==> src/rtl/llc_snoop_responder_pkg.sv <==
// Shared LLC cache definitions: geometry, MESI/snoop encodings, bus ops, L1 messages.
package llc_snoop_responder_pkg;

  localparam int unsigned ADDR_W   = 32;
  localparam int unsigned OFS_W    = 6;
  localparam int unsigned NB_INDEX = 15;
  localparam int unsigned NB_TAG   = 11;
  localparam int unsigned WAYS     = 8;
  localparam int unsigned WAY_W    = 3;
  localparam int unsigned LINE_W   = ADDR_W - OFS_W;

  typedef enum logic [1:0] {
    MESI_M = 2'd0,
    MESI_E = 2'd1,
    MESI_S = 2'd2,
    MESI_I = 2'd3
  } mesi_t;

  typedef enum logic [1:0] {
    SNP_NOHIT = 2'd0,
    SNP_HIT   = 2'd1,
    SNP_HITM  = 2'd2
  } snoop_t;

  localparam logic [2:0] BUS_READ       = 3'd1;
  localparam logic [2:0] BUS_WRITE      = 3'd2;
  localparam logic [2:0] BUS_INVALIDATE = 3'd3;
  localparam logic [2:0] BUS_RWIM       = 3'd4;

  localparam logic [2:0] L1_GETLINE        = 3'd1;
  localparam logic [2:0] L1_INVALIDATELINE = 3'd3;

  // Work list decided at compare time for one snoop
  typedef struct packed {
    snoop_t             snoop;
    logic               err;
    logic               getl;
    logic               flush;
    logic               invl;
    logic               upd;
    logic [WAY_W-1:0]   way;
    mesi_t              new_mesi;
  } snp_plan_t;

endpackage

==> src/rtl/llc_way_match.sv <==
// Combinational tag/MESI compare across all ways; lowest matching way wins.
module llc_way_match
  import llc_snoop_responder_pkg::*;
(
  input  logic [NB_TAG-1:0]      tag,
  input  logic [WAYS*NB_TAG-1:0] rd_tag,
  input  logic [WAYS*2-1:0]      rd_mesi,
  output logic                   hit,
  output logic [WAY_W-1:0]       hit_way,
  output mesi_t                  hit_mesi,
  output logic                   multi_hit
);

  always_comb begin
    hit       = 1'b0;
    hit_way   = '0;
    hit_mesi  = MESI_I;
    multi_hit = 1'b0;
    for (int unsigned i = 0; i < WAYS; i++) begin
      if ((rd_tag[i*NB_TAG +: NB_TAG] == tag) && (rd_mesi[i*2 +: 2] != MESI_I)) begin
        if (hit) begin
          multi_hit = 1'b1;
        end else begin
          hit      = 1'b1;
          hit_way  = WAY_W'(i);
          hit_mesi = mesi_t'(rd_mesi[i*2 +: 2]);
        end
      end
    end
  end

endmodule

==> src/rtl/llc_snoop_responder.sv <==
// Snoop responder for the 8-way MESI LLC: lookup, snoop result, L1 recall,
// modified-line flush and MESI downgrade/invalidate.
module llc_snoop_responder
  import llc_snoop_responder_pkg::*;
(
  input  logic                   clk,
  input  logic                   rst_n,
  input  logic                   snp_valid,
  output logic                   snp_ready,
  input  logic [2:0]             snp_op,
  input  logic [ADDR_W-1:0]      snp_addr,
  output logic                   ta_rd_en,
  output logic [NB_INDEX-1:0]    ta_set,
  input  logic [WAYS*NB_TAG-1:0] ta_rd_tag,
  input  logic [WAYS*2-1:0]      ta_rd_mesi,
  output logic                   ta_wr_en,
  output logic [WAY_W-1:0]       ta_wr_way,
  output logic [1:0]             ta_wr_mesi,
  output logic                   l1_msg_valid,
  input  logic                   l1_msg_ack,
  output logic [2:0]             l1_msg,
  output logic [ADDR_W-1:0]      l1_msg_addr,
  output logic                   wb_req,
  input  logic                   wb_done,
  output logic [ADDR_W-1:0]      wb_addr,
  output logic                   res_valid,
  output logic [1:0]             res_snoop,
  output logic                   err
);

  typedef enum logic [2:0] {
    S_IDLE, S_LOOKUP, S_COMPARE, S_GETL, S_FLUSH, S_INVL, S_UPDATE, S_RESP
  } state_t;

  state_t              state_q, state_d;
  logic [2:0]          op_q, op_d;
  logic [LINE_W-1:0]   line_q, line_d;
  snp_plan_t           plan_q, plan_d;

  logic                snp_ready_q, snp_ready_d;
  logic                ta_rd_en_q, ta_rd_en_d;
  logic [NB_INDEX-1:0] ta_set_q, ta_set_d;
  logic                ta_wr_en_q, ta_wr_en_d;
  logic [WAY_W-1:0]    ta_wr_way_q, ta_wr_way_d;
  mesi_t               ta_wr_mesi_q, ta_wr_mesi_d;
  logic                l1_msg_valid_q, l1_msg_valid_d;
  logic [2:0]          l1_msg_q, l1_msg_d;
  logic [ADDR_W-1:0]   l1_msg_addr_q, l1_msg_addr_d;
  logic                wb_req_q, wb_req_d;
  logic [ADDR_W-1:0]   wb_addr_q, wb_addr_d;
  logic                res_valid_q, res_valid_d;
  snoop_t              res_snoop_q, res_snoop_d;
  logic                err_q, err_d;

  logic                hit;
  logic [WAY_W-1:0]    hit_way;
  mesi_t               hit_mesi;
  logic                multi_hit;

  // Snoops are line-granular; the byte offset is never used
  logic                unused_offset;
  assign unused_offset = ^snp_addr[OFS_W-1:0];

  llc_way_match u_way_match (
    .tag       (line_q[LINE_W-1 -: NB_TAG]),
    .rd_tag    (ta_rd_tag),
    .rd_mesi   (ta_rd_mesi),
    .hit       (hit),
    .hit_way   (hit_way),
    .hit_mesi  (hit_mesi),
    .multi_hit (multi_hit)
  );

  // Snoop result and required actions for one op / hit-state combination
  function automatic snp_plan_t build_plan(input logic [2:0] op, input logic h,
                                           input mesi_t m, input logic [WAY_W-1:0] way,
                                           input logic multi);
    snp_plan_t p;
    p          = '0;
    p.snoop    = SNP_NOHIT;
    p.way      = way;
    p.new_mesi = m;
    p.err      = multi;
    case (op)
      BUS_READ: if (h) begin
        p.snoop    = (m == MESI_M) ? SNP_HITM : SNP_HIT;
        p.getl     = (m == MESI_M);
        p.flush    = (m == MESI_M);
        p.new_mesi = MESI_S;
      end
      BUS_RWIM: if (h) begin
        p.snoop    = (m == MESI_M) ? SNP_HITM : SNP_HIT;
        p.getl     = (m == MESI_M);
        p.flush    = (m == MESI_M);
        p.invl     = 1'b1;
        p.new_mesi = MESI_I;
      end
      BUS_INVALIDATE: if (h) begin
        if (m == MESI_S) begin
          p.invl     = 1'b1;
          p.new_mesi = MESI_I;
        end else begin
          p.err = 1'b1;
        end
      end
      BUS_WRITE: if (h) p.err = 1'b1;
      default:   p.err = 1'b1;
    endcase
    p.upd = h && (p.new_mesi != m);
    return p;
  endfunction

  // Next required downstream state after 'from', in fixed GETL/FLUSH/INVL/UPDATE/RESP order
  function automatic state_t next_after(input state_t from, input snp_plan_t p);
    state_t n;
    n = S_RESP;
    if (p.upd) n = S_UPDATE;
    if (p.invl && (from != S_INVL)) n = S_INVL;
    if (p.flush && ((from == S_COMPARE) || (from == S_GETL))) n = S_FLUSH;
    if (p.getl && (from == S_COMPARE)) n = S_GETL;
    return n;
  endfunction

  always_comb begin
    state_d = state_q;
    op_d    = op_q;
    line_d  = line_q;
    plan_d  = plan_q;

    case (state_q)
      S_IDLE: if (snp_valid) begin
        op_d    = snp_op;
        line_d  = snp_addr[ADDR_W-1:OFS_W];
        state_d = S_LOOKUP;
      end
      S_LOOKUP:  state_d = S_COMPARE;
      S_COMPARE: begin
        plan_d  = build_plan(op_q, hit, hit_mesi, hit_way, multi_hit);
        state_d = next_after(S_COMPARE, plan_d);
      end
      S_GETL:    if (l1_msg_ack) state_d = next_after(S_GETL, plan_q);
      S_FLUSH:   if (wb_done)    state_d = next_after(S_FLUSH, plan_q);
      S_INVL:    if (l1_msg_ack) state_d = next_after(S_INVL, plan_q);
      S_UPDATE:  state_d = S_RESP;
      S_RESP:    state_d = S_IDLE;
      default:   state_d = S_IDLE;
    endcase

    // Registered outputs follow the state being entered
    snp_ready_d    = (state_d == S_IDLE);
    ta_rd_en_d     = (state_d == S_LOOKUP);
    ta_set_d       = line_d[NB_INDEX-1:0];
    ta_wr_en_d     = (state_d == S_UPDATE);
    ta_wr_way_d    = ta_wr_en_d ? plan_d.way : '0;
    ta_wr_mesi_d   = ta_wr_en_d ? plan_d.new_mesi : MESI_M;
    l1_msg_valid_d = (state_d == S_GETL) || (state_d == S_INVL);
    l1_msg_d       = (state_d == S_GETL) ? L1_GETLINE :
                     (state_d == S_INVL) ? L1_INVALIDATELINE : 3'd0;
    l1_msg_addr_d  = l1_msg_valid_d ? {line_d, OFS_W'(0)} : '0;
    wb_req_d       = (state_d == S_FLUSH);
    wb_addr_d      = wb_req_d ? {line_d, OFS_W'(0)} : '0;
    res_valid_d    = (state_d == S_RESP);
    res_snoop_d    = res_valid_d ? plan_d.snoop : SNP_NOHIT;
    err_d          = res_valid_d && plan_d.err;
  end

  always_ff @(posedge clk or negedge rst_n) begin
    if (!rst_n) begin
      state_q        <= S_IDLE;
      op_q           <= '0;
      line_q         <= '0;
      plan_q         <= '0;
      snp_ready_q    <= 1'b1;
      ta_rd_en_q     <= 1'b0;
      ta_set_q       <= '0;
      ta_wr_en_q     <= 1'b0;
      ta_wr_way_q    <= '0;
      ta_wr_mesi_q   <= MESI_M;
      l1_msg_valid_q <= 1'b0;
      l1_msg_q       <= '0;
      l1_msg_addr_q  <= '0;
      wb_req_q       <= 1'b0;
      wb_addr_q      <= '0;
      res_valid_q    <= 1'b0;
      res_snoop_q    <= SNP_NOHIT;
      err_q          <= 1'b0;
    end else begin
      state_q        <= state_d;
      op_q           <= op_d;
      line_q         <= line_d;
      plan_q         <= plan_d;
      snp_ready_q    <= snp_ready_d;
      ta_rd_en_q     <= ta_rd_en_d;
      ta_set_q       <= ta_set_d;
      ta_wr_en_q     <= ta_wr_en_d;
      ta_wr_way_q    <= ta_wr_way_d;
      ta_wr_mesi_q   <= ta_wr_mesi_d;
      l1_msg_valid_q <= l1_msg_valid_d;
      l1_msg_q       <= l1_msg_d;
      l1_msg_addr_q  <= l1_msg_addr_d;
      wb_req_q       <= wb_req_d;
      wb_addr_q      <= wb_addr_d;
      res_valid_q    <= res_valid_d;
      res_snoop_q    <= res_snoop_d;
      err_q          <= err_d;
    end
  end

  assign snp_ready    = snp_ready_q;
  assign ta_rd_en     = ta_rd_en_q;
  assign ta_set       = ta_set_q;
  assign ta_wr_en     = ta_wr_en_q;
  assign ta_wr_way    = ta_wr_way_q;
  assign ta_wr_mesi   = ta_wr_mesi_q;
  assign l1_msg_valid = l1_msg_valid_q;
  assign l1_msg       = l1_msg_q;
  assign l1_msg_addr  = l1_msg_addr_q;
  assign wb_req       = wb_req_q;
  assign wb_addr      = wb_addr_q;
  assign res_valid    = res_valid_q;
  assign res_snoop    = res_snoop_q;
  assign err          = err_q;

endmodule
==> config.mk <==
export PLATFORM = ihp-sg13g2
export DESIGN_NAME = llc_snoop_responder
export DESIGN_NICKNAME = d
export VERILOG_FILES = /design/src/rtl/llc_snoop_responder_pkg.sv /design/src/rtl/llc_way_match.sv /design/src/rtl/llc_snoop_responder.sv
export SDC_FILE = /design/constraint.sdc
export NUM_CORES = 1
export LEC_CHECK = 0
export BUFFER_PORTS_ARGS = -buffer_cell sg13g2_buf_2
export CAP_MARGIN = 0
export CORE_UTILIZATION = 56
export CTS_CLUSTER_SIZE = 6
export DETAILED_ROUTE_END_ITERATION = 10
export GPL_TIMING_DRIVEN = 0
export PLACE_DENSITY = 0.87
export SETUP_SLACK_MARGIN = 0.4
export SLEW_MARGIN = 20
export SYNTH_ARGS = -nofsm -noshare
export SYNTH_HDL_FRONTEND = slang
export SYNTH_SLANG_ARGS = --single-unit
==> constraint.sdc <==
create_clock -name clk -period 3.1 [get_ports clk]
set_input_delay 0.31 -clock clk [delete_from_list [all_inputs] [get_ports clk]]
set_output_delay 0.31 -clock clk [all_outputs]
set_load 0.005 [all_outputs]
Yosys cells after proc, flatten, opt, wreduce, memory -nomap -nowiden
Index checks and enable logic that the tools add are counted.
Widths: inputs -> output; s select.
Word-level totals
  memories: 0
  bits in registers: 139
  bits of input ports: 144
  logic and storage cells: 170
  output and inout bits: 96
  memory bits (writable): 0
  bits in read-only memories: 0
  latch bits: 0
Operators by class
  divide/modulo/power cells: 0
  equality and inequality tests: 35
  add/subtract/negate cells: 0
  shifts and indexed selects: 0
  bitwise gates (word level): 0
  muxes and demuxes: 94
  $lt $le $gt $ge: 0
  multipliers: 0
  reduce and logical (&&, ||, !) cells: 16
Operators with widths (count)
  $eq 11x11->1: 8
  $mux 3: 24
  $mux 32: 2
  $mux 2: 29
  $mux 26: 2
  $mux 1: 31
  $eq 3x3->1 const B: 9
  $pmux 3 s8: 1
  $ne 2x2->1 const B: 8
  $eq 3x2->1 const B: 5
  $mux 12: 1
  $logic_and 1x1->1: 10
  $eq 3x1->1 const B: 3
  $logic_not 3->1: 2
  $pmux 2 s3: 1
  $pmux 2 s2: 1
  $pmux 1 s3: 1
  $eq 2x2->1 const B: 1
  $logic_not 2->1: 1
  $ne 2x2->1: 1
  $pmux 1 s2: 1
  $reduce_and 2->1: 1
  $reduce_or 2->1: 1
  $logic_or 1x1->1: 1

Logic depth before layout (Yosys ltp)
Gate-level depths: netlist of the first run.
  depth in word-level cells: 32
  mapped depth: 15
  depth with buffers taken out: 10

Modules after synthesis
From an unflattened synthesis of the first run, not the netlist that was laid out.
Unflattened totals
  cell total of the unflattened synthesis: 609
  area, all modules: 11325.3 sq um
By module, submodules not included
  llc_snoop_responder: times used 1, area an instance 8705.4 sq um, cells an instance 411
  llc_way_match: times used 1, area an instance 2620.0 sq um, cells an instance 198

Worst setup path after synthesis of the first run
No wires, ideal clock.
  path type: input port to flip-flop
  start point: input ta_rd_tag[67]
  end point: register wb_addr_q[11], in the netlist wb_addr[11]
  slack: 1.093 ns
  required time: 2.984 ns
  arrival time: 1.891 ns
  stages: 13
  path buffers: 4
  path through: xnor2_1 nand4_1 or3_1 a221oi_1 or4_2 and3_1 buf_8 o21ai_1 buf_4 a221oi_1 buf_8 buf_16 and2_1
On the way
  longest elaborated chain between the ends: 19
Ends and longest elaborated chain
  start: declaration: RTL line llc_snoop_responder.sv:14  | input logic [WAYS*NB_TAG-1:0] ta_rd_tag,
  $eq 11x11->1 *: RTL line llc_way_match.sv:20  | if ((rd_tag[i*NB_TAG +: NB_TAG] == tag) && (rd_mesi[i*2 +: 2] != MESI_I)) begin
  $logic_and 1x1->1 *: RTL line llc_way_match.sv:20
  $mux 2 / $mux 1 (equally long branches): RTL line llc_way_match.sv:20
  $mux 2: RTL line llc_way_match.sv:21  | if (hit) begin
  $mux 2: RTL line llc_way_match.sv:20
  $eq 2x2->1: RTL line llc_snoop_responder.sv:99  | if (m == MESI_S) begin
  $mux 2: RTL line llc_snoop_responder.sv:99
  $mux 2: RTL line llc_snoop_responder.sv:98  | BUS_INVALIDATE: if (h) begin
  [4 not listed]
  $mux 1: RTL line llc_snoop_responder.sv:117  | if (p.upd) n = S_UPDATE;
  $mux 3: RTL line llc_snoop_responder.sv:118  | if (p.invl && (from != S_INVL)) n = S_INVL;
  $mux 3: RTL line llc_snoop_responder.sv:119  | if (p.flush && ((from == S_COMPARE) || (from == S_GETL))) n = S_FLUSH;
  $mux 3 *: RTL line llc_snoop_responder.sv:120  | if (p.getl && (from == S_COMPARE)) n = S_GETL;
  $pmux 3 s8 *: RTL line llc_snoop_responder.sv:130  | case (state_q)
  $eq 3x3->1 *: RTL line llc_snoop_responder.sv:160  | wb_req_d = (state_d == S_FLUSH);
  $mux 32 *: RTL line llc_snoop_responder.sv:161  | wb_addr_d = wb_req_d ? {line_d, OFS_W'(0)} : '0;
  named net wb_addr_d[11]: RTL line llc_snoop_responder.sv:50  | logic [ADDR_W-1:0] wb_addr_q, wb_addr_d;
  end signal: assignment: RTL line llc_snoop_responder.sv:202  | wb_addr_q <= wb_addr_d;
  end: declaration: RTL line llc_snoop_responder.sv:50
The timed path passes the listed nets; every way through them passes the cells marked *. The select of a mux whose other input is x is not followed.
A chain may end at the register's enable or synchronous reset.

Final worst setup path of the first run
  start point: register line_q[21]
  end point: register l1_msg_addr_q[16], in the netlist l1_msg_addr[16]
On the way
  longest elaborated chain between the ends: 32
Ends and longest elaborated chain
  start: declaration: RTL line llc_snoop_responder.sv:37  | logic [LINE_W-1:0] line_q, line_d;
  start signal: assignment: RTL line llc_snoop_responder.sv:190  | line_q <= line_d;
  $eq 11x11->1: RTL line llc_way_match.sv:20
  $logic_and 1x1->1: RTL line llc_way_match.sv:20
  $mux 2 / $mux 1 (equally long branches): RTL line llc_way_match.sv:20
  $mux 2: RTL line llc_way_match.sv:21
  $mux 2: RTL line llc_way_match.sv:20
  $mux 2: RTL line llc_way_match.sv:21
  $mux 2: RTL line llc_way_match.sv:20
  $mux 2: RTL line llc_way_match.sv:21
  [17 not listed]
  $mux 3: RTL line llc_snoop_responder.sv:118
  $mux 3: RTL line llc_snoop_responder.sv:119
  $mux 3 *: RTL line llc_snoop_responder.sv:120
  $pmux 3 s8 *: RTL line llc_snoop_responder.sv:130
  $eq 3x2->1 / $eq 3x3->1 (equally long branches): RTL line llc_snoop_responder.sv:156  | l1_msg_valid_d = (state_d == S_GETL) || (state_d == S_INVL);
  $logic_or 1x1->1 *: RTL line llc_snoop_responder.sv:156
  $mux 32 *: RTL line llc_snoop_responder.sv:159  | l1_msg_addr_d = l1_msg_valid_d ? {line_d, OFS_W'(0)} : '0;
  named net l1_msg_addr_d[16]: RTL line llc_snoop_responder.sv:48  | logic [ADDR_W-1:0] l1_msg_addr_q, l1_msg_addr_d;
  end signal: assignment: RTL line llc_snoop_responder.sv:200  | l1_msg_addr_q <= l1_msg_addr_d;
  end: declaration: RTL line llc_snoop_responder.sv:48
Marks and branches as above.

==> results of run 1 <==
synthesized netlist by cell type, drive strengths merged:
cell type	n	share of area (%)
buf	69	9.2
nor3	17	1.8
a221oi	11	1.4
or2	2	0.18
mux2	27	4.4
or4	4	0.55
nand2	54	3.5
xnor2	89	12
nand3b	2	0.23
and2	35	2.9
and3	5	0.57
a21oi	37	3.1
nor2	14	0.91
nand4	28	2.7
nand3	6	0.49
inv	15	0.73
or3	7	0.80
and4	4	0.52
o21ai	19	1.5
a21o	13	1.5
nand2b	8	0.65
tielo	1	0.065
dfrbpq	110	48
nor2b	8	0.65
nor4	11	1.1
a22oi	6	0.58
metrics by stage:
step                      util [%]  power (µW)  instances  TNS (ps)  setup slack, ps
after floorplan                  -        4380        614         0             1090
after global placement        69.1        5030        834         0              739
after detailed placement      71.0        5230        885     -1610            -94.9
after CTS                     75.9        6510        915         0              411
after global routing          77.5        6920        933         0              379
final                         77.5        6640        933         0              512
state kept, by name, summed over array words and instances, names as in the netlist:
register	flops
op_q	3
err	1
wb_addr	26
res_snoop	2
snp_ready	1
wb_req	1
ta_set	14
res_valid	1
l1_msg	1
line_q	12
plan_q	11
ta_wr_mesi	2
ta_rd_en	1
l1_msg_addr	26
ta_wr_en	1
l1_msg_valid	1
ta_wr_way	3
state_q	3
cell type report:
cell class                      instances  area, µm²
Inverter                               15       81.6
Timing Repair Buffer                  300       2800
Multi-Input combinational cell        407       4680
Clock inverter                          2       10.9
Sequential cell                       110       5390
Tie cell                               13       94.3
Clock buffer                           17        749
Fill cell                             746       4310
Buffer                                 69       1020
path summary, 6_finish.rpt:
check                                            end  depth (start not counted)
max                        l1_msg_addr[16]$_DFF_PN0_                         18
min                              op_q[2]$_DFFE_PN0P_                          3
max reg2reg                l1_msg_addr[16]$_DFF_PN0_                         18
min reg2reg                      plan_q[3]$_DFF_PN0_                          1
max in group asynchronous     ta_wr_way[2]$_DFF_PN0_                          5
min in group asynchronous      wb_addr[29]$_DFF_PN0_                          2
worst max-delay path, delay by kind of cell, from the launching register on:
| kind | cells | cell delay (ps) |
|---|---|---|
| compound gates | 2 | 270 |
| xor+xnor | 1 | 110 |
| simple gates | 6 | 840 |
| flops | 1 | 220 |
| buf+inv | 9 | 1020 |
metal layers:
layer	GRT usage (%)	vias to the layer above	share of wire [%]
Metal5	0	-	0.050
Metal4	0.466	6	6.8
Metal1	-	2777	-
Metal2	34.8	2778	55
Metal3	17.5	338	38
timing repair:
action                     4_1_cts  5_1_grt
gates resized for setup         28       26
pin swaps                        9       29
setup endpoints to repair       61       36
setup buffers                   11       18
power breakdown:
part / switching, µW / internal, µW / total (µW)
Sequential: 136 / 2600 / 2730
Combinational: 1290 / 1430 / 2730
Clock: 402 / 774 / 1180
logic make-up (layout without fill, tap and decap cells):
| family | after synthesis | in the layout | share of synthesized area, % |
|---|---|---|---|
| buf+inv | 84 | 403 | 9.92 |
| other cells | 1 | 13 | 0.0652 |
| compound gates | 86 | 86 | 8.11 |
| xor+xnor | 89 | 89 | 11.6 |
| simple gates | 205 | 205 | 17.5 |
| mux | 27 | 27 | 4.40 |
| flops | 110 | 110 | 48.4 |
==> run_results.csv, run 1 <==
group,metric,value,unit
routing,wl_per_cell,32.1,µm
min_path,hold_class,"primary input to flop",
global_route,grt_max_degree,17,
timing,slew_headroom,86.6,%
clocking,cts_tree,"done",
run_status,violations,"fanout limit",
floorplanning,row_count,36,
setup_path,path_class,"flop to flop",
timing,period_share,83.5,%
placement,gp_congestion,0.584,
min_path,min_from,"snp_op[2]",
setup_path,critPathMaxFanout,8,
routing,drt_pre_antenna_iters,5,
synth,syn_area,0.0111,mm²
clocking,cts.sinks,110,
cells_and_area,fin_area,0.0148,mm²
global_route,grt_util_all_layers,12.7,%
clocking,clock_latency,300,ps
setup_path,crit_required,3260,ps
routing,wl_metal4,2040,µm
global_route,antenna_found_initial,0,
power,power_leakage,0.409,µW
routing,routed_via_density,6.32,
timing,rsz0062_at_grt,"yes",
setup_path,r2r_start,"line_q[21]$_DFF_PN0_",
synth,yosysSeqAreaShare,48.4,%
floorplanning,die_w,176,µm
routing,vias,5899,
synth,synth-warning-count,1,
floorplanning,initial_core_util,58.2,%
setup_path,cp-end-kind,"flop",
timing,fin_hold_ws,166,ps
clocking,cts_hold_buf,0,
placement,hpwl,23800,µm
global_route,grt-ovfl-total,0,
synth,ys_ff_latch,110,
routing,routed_wl,30000,µm
placement,port_buffers,220,
timing,setup_viol,0,
run_status,outcome,"finished with violations",
placement,place_area,0.0136,mm²
timing,drv_fanout,1,
power,vdd_drop_max,3.33,mV
cells_and_area,drive_above_1_share,34.1,%
floorplanning,dieArea,0.0310,mm²
routing,wl_metal2,16500,µm
setup_path,crit_top_cell,"buf_4",
clocking,cts-root-buf,"buf_8",
timing,finalHoldViolations,0,
synth,syn_avg_cell_area,18.5,µm²
setup_path,critPathLaunchType,"flop",
cells_and_area,syn2layout_area_growth,33.2,%
floorplanning,io_pins,240,
setup_path,cpMaxStageDelayCell,"dfrbpq_1",
synth,yosysUniqueCellTypes,35,
routing,wl_metal3,11400,µm
clocking,htree_levels,4,
clocking,clk_pin_slew,30,ps
floorplanning,taps,0,
global_route,grt_pass1_vias,5615,
floorplanning,core_area,0.0191,mm²
run,max_cap_viol_count,0,
timing,skew,21.4,ps
routing,drc,0,
timing,drv_slew,0,
routing,ant_nets,0,
clocking,cts_buffers,17,
setup_path,critPathMaxStageDelay,220,ps
floorplanning,die-height,176,µm
setup_path,worstPathArrival,2740,ps
clocking,cts_buffer_depth,2,
cells_and_area,final_cell_mix,"buf_2, dfrbpq_1, xnor2_1",
timing,worstMarginPinSlew,335,ps
cells_and_area,nets,1077,
synth,synthCells,602,
cells_and_area,final_common_cell,"buf_2",
setup_path,rrSetupSlack,510,ps
timing,period_needed,2590,ps
cells_and_area,diodes,0,
power,power_density,447,mW/mm²
global_route,grt_pass1_wl,43700,µm
timing,fmax,0.386,GHz
setup_path,path_cells,"buf_16, buf_4, xnor2_1, nand4_1, nor3_2, buf_4, buf_2, nand4_1, a221oi_1, buf_2, or4_1, and3_2, nand3_1, buf_4, buf_4, buf_8, buf_2, a21oi_1",
setup_path,startpoint,"line_q[21]$_DFF_PN0_",
routing,drt_iter0_drc,488,
No activity file was read; power rests on OpenSTA's default activity.
==> inputs of run 2 (changes only) <==
CORE_UTILIZATION = 52   (was 56)
PLACE_DENSITY = 0.82   (was 0.87)
clock period = 2.5 ns   (was 3.1 ns; I/O delays follow)
==> run 2 against run 1 <==
Effect of this change:
- fmax rose by 1.2%
- first-iteration DRC count rose by 18%
- non-clock buffer count rose by 66
- the flow finishes with violations (fanout limit, setup timing)
- critical endpoint is now snp_ready$_DFF_PN1_
- sequential share of layout area fell by 3.8 points
- highest routed layer unchanged
==> run_results.csv, run 2 (synthesized netlist as in run 1, its figures left out) <==
group,metric,value,unit
timing,finalHoldViolations,0,
floorplanning,die_w,181,µm
clocking,cts_buffers,17,
routing,routed_via_density,6.36,
cells_and_area,drive_above_1_share,38.6,%
clocking,cts_buffer_depth,2,
timing,skew,7.95,ps
setup_path,cpMaxStageDelayCell,"or4_2",
global_route,grt_pass1_vias,5883,
routing,wl_per_cell,33.3,µm
cells_and_area,nets,1143,
routing,drt_pre_antenna_iters,5,
global_route,antenna_found_initial,0,
clocking,cts.sinks,110,
global_route,grt_pass1_wl,44800,µm
run_status,violations,"fanout limit, setup timing",
placement,dp_cells,886,
placement,gp_congestion,0.541,
setup_path,critPathMaxFanout,8,
setup_path,path_delay_family,"simple AND/OR/NAND/NOR gates",
routing,drc,0,
routing,wl_metal3,12200,µm
setup_path,crit_required,2680,ps
setup_path,path_cells,"buf_8, buf_16, xnor2_1, and4_1, buf_1, and3_1, or4_2, or4_2, and3_1, buf_8, o21ai_1, buf_4, buf_8, buf_1, buf_1, buf_1, buf_1, buf_1, and2_1, or3_1",
floorplanning,core_area,0.0210,mm²
floorplanning,die-height,181,µm
run_status,outcome,"finished with violations",
timing,fin_ws,-58.2,ps
timing,drv_slew,0,
routing,wl_metal2,17800,µm
cells_and_area,fin_area,0.0166,mm²
placement,dp_slack,-766,ps
routing,wl_metal4,3090,µm
timing,drv_fanout,1,
routing,ant_nets,0,
setup_path,path_buf_inv,11,
min_path,hold_class,"primary input to flop",
power,vdd_drop_max,16.5,mV
floorplanning,io_pins,240,
timing,rsz0062_at_grt,"yes",
clocking,htree_levels,4,
run,max_cap_viol_count,0,
power,seqPwrFrac,34.6,%
floorplanning,row_count,38,
power,switching_share,27.5,%
setup_path,critPathMaxStageDelay,280,ps
setup_path,rrSetupSlack,-60,ps
power,p_comb_share,50.5,%
floorplanning,taps,0,
power,switching_power,2710,µW
cells_and_area,final_common_cell,"buf_2",
timing,tns,-102,ps
timing,fmax,0.391,GHz
placement,place_area,0.0136,mm²
placement,hpwl,23500,µm
cells_and_area,final_cell_mix,"buf_2, buf_1, dfrbpq_1",
setup_path,crit_top_cell,"buf_1",
setup_path,worstPathArrival,2740,ps
floorplanning,initial_core_util,53.1,%
power,internal-power,7120,µW
timing,setup_viol,2,
clocking,cts_tree,"done",
timing,worstMarginPinSlew,315,ps
timing,period_needed,2560,ps
clocking,cts_hold_buf,0,
power,power_density,592,mW/mm²
cells_and_area,fin_cells,999,
global_route,grt-ovfl-total,0,
clocking,cts-root-buf,"buf_8",
setup_path,path_class,"flop to flop",
cells_and_area,syn2layout_area_growth,49.0,%
routing,top_layer_used,"Metal5",
placement,port_buffers,220,
routing,routed_wl,33300,µm
clocking,clock_latency,290,ps
timing,period_share,102,%
timing,slew_headroom,87.4,%
setup_path,cp-end-kind,"flop",
global_route,grt_util_all_layers,12.1,%
power,p_clk_share,15.0,%
cells_and_area,diodes,0,
global_route,grt_max_degree,17,
setup_path,critPathLaunchType,"flop",
clocking,clk_pin_slew,30,ps
power,power_leakage,0.457,µW
routing,vias,6352,
floorplanning,dieArea,0.0329,mm²
routing,drt_iter0_drc,576,
==> run 2: layout make-up <==
cell class,instances,area [µm²]
Tie cell,13,94.3
Fill cell,753,4360
Buffer,69,1140
Clock inverter,2,10.9
Timing Repair Buffer,366,4250
Clock buffer,17,749
Inverter,15,81.6
Multi-Input combinational cell,407,4860
Sequential cell,110,5400
==> run 2: per-stage QoR <==
step,power [µW],util [%],hold slack (ps)
global route,10200,79.2,111
floorplan,5430,-,263
CTS,9100,75.3,115
finish,9830,79.2,130
global placement,6240,63.1,279
detailed placement,6480,64.9,283
==> run 2: what timing repair did <==
item / 4_1_cts / 5_1_grt
endpoints found under the setup margin: 77 / 76
pin swaps: 47 / 49
setup buffers: 61 / 33
gates resized for setup: 124 / 62
==> run 2: final timing paths <==
kind                                             from                     end  depth (start not counted)
worst min-delay path                        snp_op[2]     op_q[2]$_DFFE_PN0P_                          3
min in group asynchronous                       rst_n    wb_addr[6]$_DFF_PN0_                          3
worst min register to register  plan_q[8]$_DFFE_PN0P_   plan_q[8]$_DFFE_PN0P_                          2
max in group asynchronous                       rst_n  ta_wr_way[0]$_DFF_PN0_                          6
worst max-delay path             line_q[25]$_DFF_PN0_     snp_ready$_DFF_PN1_                         20
worst max register to register   line_q[25]$_DFF_PN0_     snp_ready$_DFF_PN1_                         20
==> run 2: power groups by stage <==
stage,clock (µW),combinational (µW),sequential [µW]
final,1470,4960,3400
after global routing,1540,5240,3420
after CTS,1470,4240,3390
after detailed placement,0,3080,3400
after global placement,0,2860,3380
after floorplan,0,2060,3370
==> run 2: routing by layer <==
metal	vias up	track usage (%)
Metal5	-	0
Metal4	23	0.711
Metal3	459	16.6
Metal2	2963	33.0
Metal1	2907	-
==> run 2: worst reg2reg max path: cells and delay by family (launching register included) <==
family                    cells  stage delay [ps]
buffers and inverters        11              890
DFF                           1              190
AOI/OAI and AO/OA             1              120
and+or+nand+nor               7             1120
xor gates and xnor gates      1              110
==> inputs of run 3 (changes only) <==
CTS_CLUSTER_DIAMETER = 50   (was default)
SETUP_SLACK_MARGIN = 0.02   (was 0.4)
==> run 3 against run 2 <==
Effect of this change:
- the flow finishes with violations (fanout limit)
- power is 11% lower
- highest routed layer unchanged
- worst hold slack got worse by 0.64 ps
- sequential share of layout area increased by 2.2 points
- fmax is 4.4% higher
- die area unchanged
==> run_results.csv, run 3 (synthesized netlist as in run 1, its figures left out) <==
group,metric,value,unit
timing,rsz0062_at_grt,"yes",
timing,slew_headroom,88.4,%
clocking,clock_latency,290,ps
cells_and_area,fin_util,74.2,%
power,p_clk_share,16.7,%
run,max_cap_viol_count,0,
placement,dp_slack,-766,ps
routing,wl_per_cell,31.1,µm
routing,wl_metal4,1940,µm
clocking,cts_buffer_depth,2,
cells_and_area,drive_above_1_share,35.2,%
global_route,grt_util_all_layers,11.7,%
run_status,outcome,"finished with violations",
placement,hpwl,23500,µm
setup_path,critPathMaxFanout,8,
timing,drv_slew,0,
setup_path,path_class,"flop to flop",
power,internal-power,6380,µW
floorplanning,die-height,181,µm
setup_path,cp-end-kind,"flop",
routing,drc,0,
power,switching_power,2370,µW
cells_and_area,diodes,0,
power,switching_share,27.1,%
cells_and_area,multi_input_area,0.00473,mm²
routing,ant_nets,0,
floorplanning,initial_core_util,53.1,%
floorplanning,core_area,0.0210,mm²
power,power_density,562,mW/mm²
timing,fin_ws,49.9,ps
cells_and_area,nets,1106,
global_route,grt_max_degree,17,
power,seqPwrFrac,38.9,%
global_route,antenna_found_initial,0,
min_path,hold_class,"primary input to flop",
cells_and_area,register_area,0.00540,mm²
routing,vias,5780,
routing,routed_via_density,6.01,
clocking,cts-root-buf,"buf_8",
setup_path,crit_required,2670,ps
floorplanning,row_count,38,
global_route,grt-ovfl-total,0,
clocking,cts.sinks,110,
clocking,htree_levels,4,
run_status,violations,"fanout limit",
power,power_leakage,0.484,µW
floorplanning,dieArea,0.0329,mm²
setup_path,critPathLaunchType,"flop",
global_route,grt_pass1_wl,43200,µm
power,vdd_drop_max,9.53,mV
timing,period_share,98.0,%
routing,drt_pre_antenna_iters,5,
cells_and_area,final_common_cell,"buf_2",
cells_and_area,syn2layout_area_growth,39.7,%
placement,gp_congestion,0.541,
routing,wl_metal2,16600,µm
timing,fmax,0.408,GHz
global_route,grt_pass1_vias,5677,
timing,finalHoldViolations,0,
floorplanning,die_w,181,µm
cells_and_area,fin_area,0.0156,mm²
clocking,cts_buffers,17,
timing,setup_viol,0,
floorplanning,taps,0,
placement,port_buffers,220,
cells_and_area,fin_cells,962,
power,p_comb_share,44.4,%
timing,skew,6.78,ps
placement,place_area,0.0136,mm²
setup_path,worstPathArrival,2620,ps
routing,wl_metal3,11400,µm
floorplanning,io_pins,240,
routing,routed_wl,29900,µm
clocking,cts_tree,"done",
clocking,clk_pin_slew,30,ps
timing,drv_fanout,1,
cells_and_area,final_cell_mix,"buf_2, buf_1, dfrbpq_1",
timing,worstMarginPinSlew,290,ps
cells_and_area,fillers,890,
timing,period_needed,2450,ps
routing,drt_iter0_drc,444,
placement,dp_cells,886,
## run 3: cell count changes in the layout (fill, tap and decap cells not counted), sizes merged
cell / before / now
buf: 452 / 415
## run 3: worst paths after layout
| check | from | to | slack (ps) | cells after the start |
|---|---|---|---|---|
| worst max-delay path | line_q[24]$_DFF_PN0_ | wb_addr[19]$_DFF_PN0_ | 50 | 21 |
| worst min-delay path | snp_op[2] | op_q[2]$_DFFE_PN0P_ | 130 | 3 |
| worst max register to register | line_q[24]$_DFF_PN0_ | wb_addr[19]$_DFF_PN0_ | 50 | 21 |
| worst min register to register | plan_q[11]$_DFF_PN0_ | plan_q[11]$_DFF_PN0_ | 310 | 2 |
| max in group asynchronous | rst_n | ta_wr_mesi[0]$_DFF_PN0_ | 1250 | 6 |
| min in group asynchronous | rst_n | wb_addr[6]$_DFF_PN0_ | 440 | 3 |
## run 3: per-layer routing
layer   up-vias  GRT usage [%]  part of all wire, %
Metal4        4          0.519                  6.5
Metal5        -              0                0.047
Metal1     2839              -                    -
Metal3      304           16.1                   38
Metal2     2633           32.0                   55
## run 3: worst max-delay path, stage by stage (launching register included)
cell and delay, ps:
dfrbpq_2 190, buf_16 80, buf_16 80, xnor2_1 100, nand4_1 130, buf_2 100, buf_2 80, nor4_2 110
a221oi_1 140, buf_1 90, buf_1 60, buf_1 60, a221oi_1 130, nand3b_1 110, o21ai_1 90, buf_4 100
a221oi_1 250, buf_8 150, buf_16 70, buf_16 70, buf_16 70, and2_1 80
## run 3: area by class of cell
| cell class | count | area share [%] |
|---|---|---|
| buffer | 66 | 5.85 |
| clock buffer | 17 | 4.82 |
| clock inverter | 2 | 0.0700 |
| inverter | 15 | 0.525 |
| multi-input combinational | 407 | 30.4 |
| sequential | 110 | 34.7 |
| tie | 13 | 0.606 |
| timing repair buffer | 332 | 23.0 |
## run 3: repair_timing
action | 4_1_cts | 5_1_grt
setup buffers | 32 | 30
hold buffers | 0 | 0
endpoints found under the setup margin | 67 | 58
pin swaps | 30 | 50
gates resized for setup | 63 | 54
## run 3: per-stage QoR
stage                     TNS (ps)  hold WS (ps)  power, µW
after global placement           0           279       6240
final                            0           130       8750
after floorplan                  0           263       5430
after global routing         -1410           117       9120
after detailed placement    -33290           283       6480
after CTS                        0           115       8250
## run 3: power by group through the flow
stage	combinational, µW	sequential [µW]	clock (µW)
after floorplan	2060	3370	0
after global placement	2860	3380	0
after detailed placement	3080	3400	0
after CTS	3400	3390	1470
after global routing	4160	3430	1530
final	3890	3400	1460
